File: src/rtl/cgra_col_ctrl.sv
// CGRA column controller: configures requested columns one at a time in ascending order, releases them together, tracks per-column PCs.
// Request to first col_start is 1 cycle; imem_gnt_i throttles fetches; optional kernel-tag cache under CGRA_COL_CTRL_KCACHE_EN.
module cgra_col_ctrl #(
    parameter int N_COL     = 4,
    parameter int PC_W      = 5,
    parameter int IMEM_AW   = 7,
    parameter int KID_W     = 4,
    parameter int MUL_STALL = 3
) (
    input  logic                    clk_i,
    input  logic                    rst_ni,
    input  logic [N_COL-1:0]        acc_req_i,
    input  logic [KID_W-1:0]        ker_id_i,
    input  logic [PC_W-1:0]         ker_n_instr_i,
    input  logic [IMEM_AW-1:0]      ker_imem_add_i,
    output logic                    imem_req_o,
    output logic [IMEM_AW-1:0]      imem_radd_o,
    input  logic                    imem_gnt_i,
    input  logic                    imem_rvalid_i,
    input  logic [N_COL-1:0]        br_req_i,
    input  logic [N_COL*PC_W-1:0]   br_add_i,
    input  logic [N_COL-1:0]        rcs_stall_i,
    input  logic [N_COL-1:0]        data_stall_i,
    input  logic [N_COL-1:0]        exec_end_i,
    output logic [N_COL*PC_W-1:0]   pc_o,
    output logic [N_COL-1:0]        conf_we_o,
    output logic [N_COL-1:0]        conf_re_o,
    output logic [N_COL-1:0]        pc_e_o,
    output logic [N_COL-1:0]        col_e_o,
    output logic [N_COL-1:0]        col_rst_o,
    output logic [N_COL-1:0]        conf_ack_o,
    output logic [N_COL-1:0]        col_start_o,
    output logic                    acc_ack_o,
    output logic [N_COL-1:0]        acc_end_o
);

    typedef enum logic [1:0] {G_IDLE, G_CONF, G_DONE} g_state_t;
    typedef enum logic [2:0] {C_RESET, C_IDLE, C_CONF, C_SYNCH, C_EXEC, C_DONE} c_state_t;

    localparam logic [2:0] STALL_RLD = 3'(MUL_STALL - 1);

    g_state_t               g_q, g_d;
    c_state_t               cs_q [N_COL];
    c_state_t               cs_d [N_COL];
    logic [N_COL-1:0]       req_q;
    logic [IMEM_AW-1:0]     radd_q;
    logic [PC_W-1:0]        issued_q, rcvd_q;
    logic [PC_W-1:0]        pc_q [N_COL];
    logic [2:0]             scnt_q [N_COL];
    logic [N_COL-1:0]       hit, stall;
    logic                   any_conf, pend_found;

`ifdef CGRA_COL_CTRL_KCACHE_EN
    logic [KID_W-1:0]       tag_q [N_COL];
    logic [N_COL-1:0]       tag_vld_q;

    always_ff @(posedge clk_i or negedge rst_ni) begin
        if (!rst_ni) begin
            tag_vld_q <= '0;
            for (int c = 0; c < N_COL; c++) tag_q[c] <= '0;
        end else if (acc_ack_o) begin
            for (int c = 0; c < N_COL; c++) begin
                if (req_q[c]) begin
                    tag_q[c]     <= ker_id_i;
                    tag_vld_q[c] <= 1'b1;
                end
            end
        end
    end

    always_comb begin
        hit = '0;
        for (int c = 0; c < N_COL; c++) hit[c] = tag_vld_q[c] && (tag_q[c] == ker_id_i);
    end
`else
    assign hit = '0;
`endif

    always_comb begin
        stall = '0;
        for (int c = 0; c < N_COL; c++)
            stall[c] = (cs_q[c] == C_EXEC) && rcs_stall_i[c] && (scnt_q[c] != 3'd0);
    end

    always_comb begin
        conf_we_o   = '0;
        conf_re_o   = '0;
        pc_e_o      = '0;
        col_e_o     = '0;
        col_rst_o   = '0;
        conf_ack_o  = '0;
        col_start_o = '0;
        acc_end_o   = '0;
        imem_req_o  = 1'b0;
        any_conf    = 1'b0;
        pend_found  = 1'b0;
        acc_ack_o   = (g_q == G_CONF);
        g_d         = g_q;
        for (int c = 0; c < N_COL; c++) begin
            cs_d[c] = cs_q[c];
            if (cs_q[c] == C_CONF) any_conf = 1'b1;
            if (req_q[c] && cs_q[c] != C_SYNCH) acc_ack_o = 1'b0;
        end
        // Lowest unconfigured column gets the slot; a column still executing an older kernel holds everyone back.
        if (g_q == G_CONF && !any_conf) begin
            for (int c = 0; c < N_COL; c++) begin
                if (!pend_found && req_q[c] && cs_q[c] != C_SYNCH) begin
                    pend_found = 1'b1;
                    if (cs_q[c] == C_IDLE) col_start_o[c] = 1'b1;
                end
            end
        end
        for (int c = 0; c < N_COL; c++) begin
            case (cs_q[c])
                C_RESET: begin
                    col_rst_o[c] = 1'b1;
                    cs_d[c]      = C_IDLE;
                end
                C_IDLE: if (col_start_o[c]) cs_d[c] = C_CONF;
                C_CONF: begin
                    col_e_o[c] = 1'b1;
                    if (hit[c] || rcvd_q == ker_n_instr_i) begin
                        col_rst_o[c] = 1'b1;
                        cs_d[c]      = C_SYNCH;
                    end else begin
                        conf_we_o[c] = 1'b1;
                        pc_e_o[c]    = imem_rvalid_i;
                        if (issued_q < ker_n_instr_i) imem_req_o = 1'b1;
                    end
                end
                C_SYNCH: begin
                    col_e_o[c]    = 1'b1;
                    conf_ack_o[c] = 1'b1;
                    if (acc_ack_o) cs_d[c] = C_EXEC;
                end
                C_EXEC: begin
                    col_e_o[c]   = 1'b1;
                    conf_re_o[c] = 1'b1;
                    pc_e_o[c]    = ~exec_end_i[c] & ~stall[c] & ~data_stall_i[c];
                    if (exec_end_i[c] && !stall[c] && !data_stall_i[c]) cs_d[c] = C_DONE;
                end
                C_DONE: begin
                    col_rst_o[c] = 1'b1;
                    acc_end_o[c] = 1'b1;
                    cs_d[c]      = C_IDLE;
                end
                default: cs_d[c] = C_RESET;
            endcase
        end
        case (g_q)
            G_IDLE:  if (acc_req_i != '0) g_d = G_CONF;
            G_CONF:  if (acc_ack_o) g_d = G_DONE;
            default: g_d = G_IDLE;
        endcase
    end

    always_ff @(posedge clk_i or negedge rst_ni) begin
        if (!rst_ni) begin
            g_q      <= G_IDLE;
            req_q    <= '0;
            radd_q   <= '0;
            issued_q <= '0;
            rcvd_q   <= '0;
        end else begin
            g_q <= g_d;
            if (g_q == G_IDLE && acc_req_i != '0) begin
                req_q  <= acc_req_i;
                radd_q <= ker_imem_add_i;
            end else if (imem_req_o && imem_gnt_i) begin
                radd_q <= radd_q + 1'b1;
            end
            // Only one column configures at a time, so the fetch counters are shared.
            if (col_start_o != '0) begin
                issued_q <= '0;
                rcvd_q   <= '0;
            end else begin
                if (imem_req_o && imem_gnt_i) issued_q <= issued_q + 1'b1;
                if (imem_rvalid_i && conf_we_o != '0) rcvd_q <= rcvd_q + 1'b1;
            end
        end
    end

    always_ff @(posedge clk_i or negedge rst_ni) begin
        if (!rst_ni) begin
            for (int c = 0; c < N_COL; c++) begin
                cs_q[c]   <= C_RESET;
                pc_q[c]   <= '0;
                scnt_q[c] <= STALL_RLD;
            end
        end else begin
            for (int c = 0; c < N_COL; c++) begin
                cs_q[c] <= cs_d[c];
                if (col_rst_o[c])     pc_q[c] <= '0;
                else if (br_req_i[c]) pc_q[c] <= br_add_i[c*PC_W +: PC_W];
                else if (pc_e_o[c])   pc_q[c] <= pc_q[c] + 1'b1;
                // Re-arm only once the stall request is gone, so one held request costs exactly MUL_STALL-1 cycles.
                if (col_rst_o[c])     scnt_q[c] <= STALL_RLD;
                else if (stall[c])    scnt_q[c] <= scnt_q[c] - 1'b1;
                else if (scnt_q[c] == 3'd0 && pc_e_o[c] && !rcs_stall_i[c])
                    scnt_q[c] <= STALL_RLD;
            end
        end
    end

    assign imem_radd_o = radd_q;

    always_comb begin
        pc_o = '0;
        for (int c = 0; c < N_COL; c++) pc_o[c*PC_W +: PC_W] = pc_q[c];
    end

endmodule

File: config.mk
export PLATFORM = ihp-sg13g2
export DESIGN_NAME = cgra_col_ctrl
export DESIGN_NICKNAME = d
export VERILOG_FILES = /design/src/rtl/cgra_col_ctrl.sv
export SDC_FILE = /design/constraint.sdc
export NUM_CORES = 1
export LEC_CHECK = 0
export BUFFER_PORTS_ARGS = -buffer_cell sg13g2_buf_2
export CORE_ASPECT_RATIO = 0.9
export CORE_UTILIZATION = 35
export CTS_BUF_LIST = sg13g2_buf_16
export DETAILED_ROUTE_END_ITERATION = 16
export RECOVER_POWER = 100
export SLEW_MARGIN = 10
export SYNTH_ARGS = -nofsm -noshare
export SYNTH_HDL_FRONTEND = slang
export SYNTH_SLANG_ARGS = --single-unit
File: constraint.sdc
create_clock -name clk_i -period 3.6 [get_ports clk_i]
set_input_delay 0.18 -clock clk_i [delete_from_list [all_inputs] [get_ports clk_i]]
set_output_delay 0.18 -clock clk_i [all_outputs]
set_load 0.01 [all_outputs]
==> results_dict.tcl <==
set metrics [dict create \
    fin_skew_ps 4.19 \
    ff_latch_area_mm2 0.00328 \
    vdd_drop_max_uv 6470 \
    min_period_ps 1890 \
    holdPathEnd "pc_o[10]" \
    multiInputGateArea_mm2 0.00429 \
    mostFrequentLayoutCells "buf_1 (89), dfrbpq_1 (67), nand2_1 (58)" \
    cts_tree "done" \
    metal2_length_mm 10.2 \
    max_freq_ghz 0.530 \
    wl_metal3_mm 9.07 \
    r2r-start "rcvd_q[1]" \
    powerDensity_mw_per_mm2 362 \
    dieWidth_um 196 \
    crit_path_max_fanout 8 \
    wl_mm 19.6 \
    hpwl_mm 15.4 \
    r2r-end "scnt_q[10]" \
    min_path_cells 3 \
    critPathLaunchType "flop" \
    die_y_um 180 \
    finalHoldViolCount 0 \
    tightest_slew_ps 597 \
    p_comb_frac 0.305 \
    wl_per_cell_um 27.3 \
    clkSlewWorstSetupHoldPaths_ps 20 \
    layout-drive-gt1-share 0.109 \
    wl_metal4_um 323 \
    clockBufferDepth 2 \
    swShare 0.306 \
    dieArea_mm2 0.0351 \
    cts_made_buffers 17 \
    synth_seq_cells 67 \
    leakagePower_nw 831 \
    gp_congestion 0.530 \
    overflow 0 \
    endpoint_kind "primary output" \
    cts_resized 0 \
    place.port_buffers 116 \
    final_common_cell "buf_1" \
    clk_latency_ps 210 \
    grt_max_degree 17 \
    slew_headroom 0.762 \
    ys_warn_count 1 \
    yosys-top-cells-area "dfrbpq_1 (40%), nand2_1 (5.2%), o21ai_1 (4.9%)" \
    firstDrtPassIters 4 \
    drt_drc_violations_left 0 \
    via_per_inst 6.19 \
    core_area_mm2 0.0224 \
    finalSetupViolations 0 \
    holdBufCountCts 0 \
    grt_pass1_vias 4516 \
    yosysTopAreaCell "dfrbpq_1" \
    grt_pass1_wl_mm 30.4 \
    utilization 0.436 \
    postCtsSetupBuffers 0 \
    worstPathRequired_ps 3420 \
    cts_max_level 4 \
    worstHoldStart "br_add_i[10]" \
    nets 767 \
    fp-row-count 37 \
    ys_seq_area_frac 0.404 \
    area_growth_syn_to_layout_pct 20.3 \
    cts_num_sinks 67 \
    internal_power_mw 2.46 \
    period_share 0.524 \
    nFillCells 1456 \
    arrival_ps 1710 \
    failed_checks "max-fanout violations" \
    yosysTopAreaCellShare 0.404 \
    path_class "reg -> out" \
    io_pins 121 \
    ys_types 34 \
    fin_setup_tns_ps 0 \
    rrSetupSlack_ps 1780 \
    ant_nets 0 \
    drv_fanout 1 \
    antenna_found_initial 0 \
    diodes 0 \
    power.switching_mw 1.09 \
    worstSetupStartpoint "rcvd_q[1]" \
    rsz0062_at_grt "false" \
    worstRegToRegCells 7 \
    p_seq_frac 0.419 \
    max_cap_viol_count 0 \
    p_clk_frac 0.276 \
    cts_root_buf "buf_16" \
    netlist_area_mm2 0.00813 \
    vias 4445 \
    postSynthAreaPerCell_um2 14.2 \
    tap_cells 0 \
    track_usage 0.0765 \
    hold_path.class "in -> reg" \
    synth_cells 574 \
    drv_slew 0 \
    drt-initial-drc-count 220 \
    synth_nets 634 \
    start_util 0.363 \
    status "finished with violations" \
]
-- power by group through the flow --
| stage | sequential [mW] | clock [mW] | combinational (mW) |
|---|---|---|---|
| 2_1_floorplan | 1.47 | 0 | 0.791 |
| 3_3_place_gp | 1.48 | 0 | 1.10 |
| 3_5_place_dp | 1.49 | 0 | 1.13 |
| 4_1_cts | 1.49 | 0.994 | 1.14 |
| 5_1_grt | 1.51 | 1.03 | 1.22 |
| 6_report | 1.48 | 0.978 | 1.08 |
-- cell families (layout without fill, tap and decap cells) --
kind of cell | after synthesis | after routing | synth area share
AOI/OAI and AO/OA | 127 | 127 | 0.159
xor gates and xnor gates | 22 | 22 | 0.0393
buffers and inverters | 70 | 214 | 0.0681
DFF | 67 | 67 | 0.404
muxes | 10 | 10 | 0.0223
and+or+nand+nor | 278 | 278 | 0.307
-- state kept, by name, summed over array words and instances (netlist names) --
name         count
cs_q            12
g_q              2
imem_radd_o      7
issued_q         5
pc_o            20
rcvd_q           5
req_q            4
scnt_q          12
-- stage by stage --
step / area [um2] / setup WS [ps] / hold WS [ps] / power (mW) / cells
after global placement: 9060 / 1800 / 305 / 2.58 / 688
after floorplan: 8130 / 2300 / 276 / 2.26 / 574
after detailed placement: 9060 / 1800 / 311 / 2.62 / 688
after CTS: 9900 / 1700 / 110 / 3.62 / 718
after global routing: 9780 / 1550 / 112 / 3.76 / 718
final: 9780 / 1710 / 135 / 3.54 / 718
-- critical path, cell delays in order (launching register included) --
cell and delay (ps):
dfrbpq_1 220, xor2_1 330, nor4_1 110, a221oi_1 500, inv_1 190, buf_1 130
-- Yosys cell counts (all sizes together) --
cell type,count
nor2,36
buf,30
or3,4
nand3b,8
nor4,7
and2,19
inv,40
dfrbpq,67
nand3,40
nor2b,13
and4,2
a21oi,42
mux2,10
nand4,11
a21o,16
or4,2
nand2,58
o21ai,44
a22oi,14
nand2b,22
nor3,34
and3,8
xor2,5
a221oi,11
xnor2,17
or2,14
-- layer usage --
metal,GRT usage,up-vias,share of wire
Metal1,-,2326,-
Metal3,0.124,90,0.46
Metal5,0,-,0
Metal2,0.190,2029,0.52
Metal4,0,0,0.016
-- how the worst max path moves through the flow --
stage	endpoint	slack, ps	cells past startpoint
2_1_floorplan	issued_q[3]	2300	9
3_3_place_gp	scnt_q[10]	1800	8
3_5_place_dp	scnt_q[10]	1800	8
4_1_cts	col_rst_o[0]	1700	5
5_1_grt	conf_we_o[2]	1550	5
6_report	col_rst_o[0]	1710	5
-- cell type report --
cell class / instances / area share
Sequential cell: 67 / 0.336
Clock buffer: 17 / 0.0788
Timing Repair Buffer: 144 / 0.117
Clock inverter: 13 / 0.00723
Inverter: 40 / 0.0228
Multi-Input combinational cell: 437 / 0.439
Note: power is estimated with default switching activity, not from simulation.
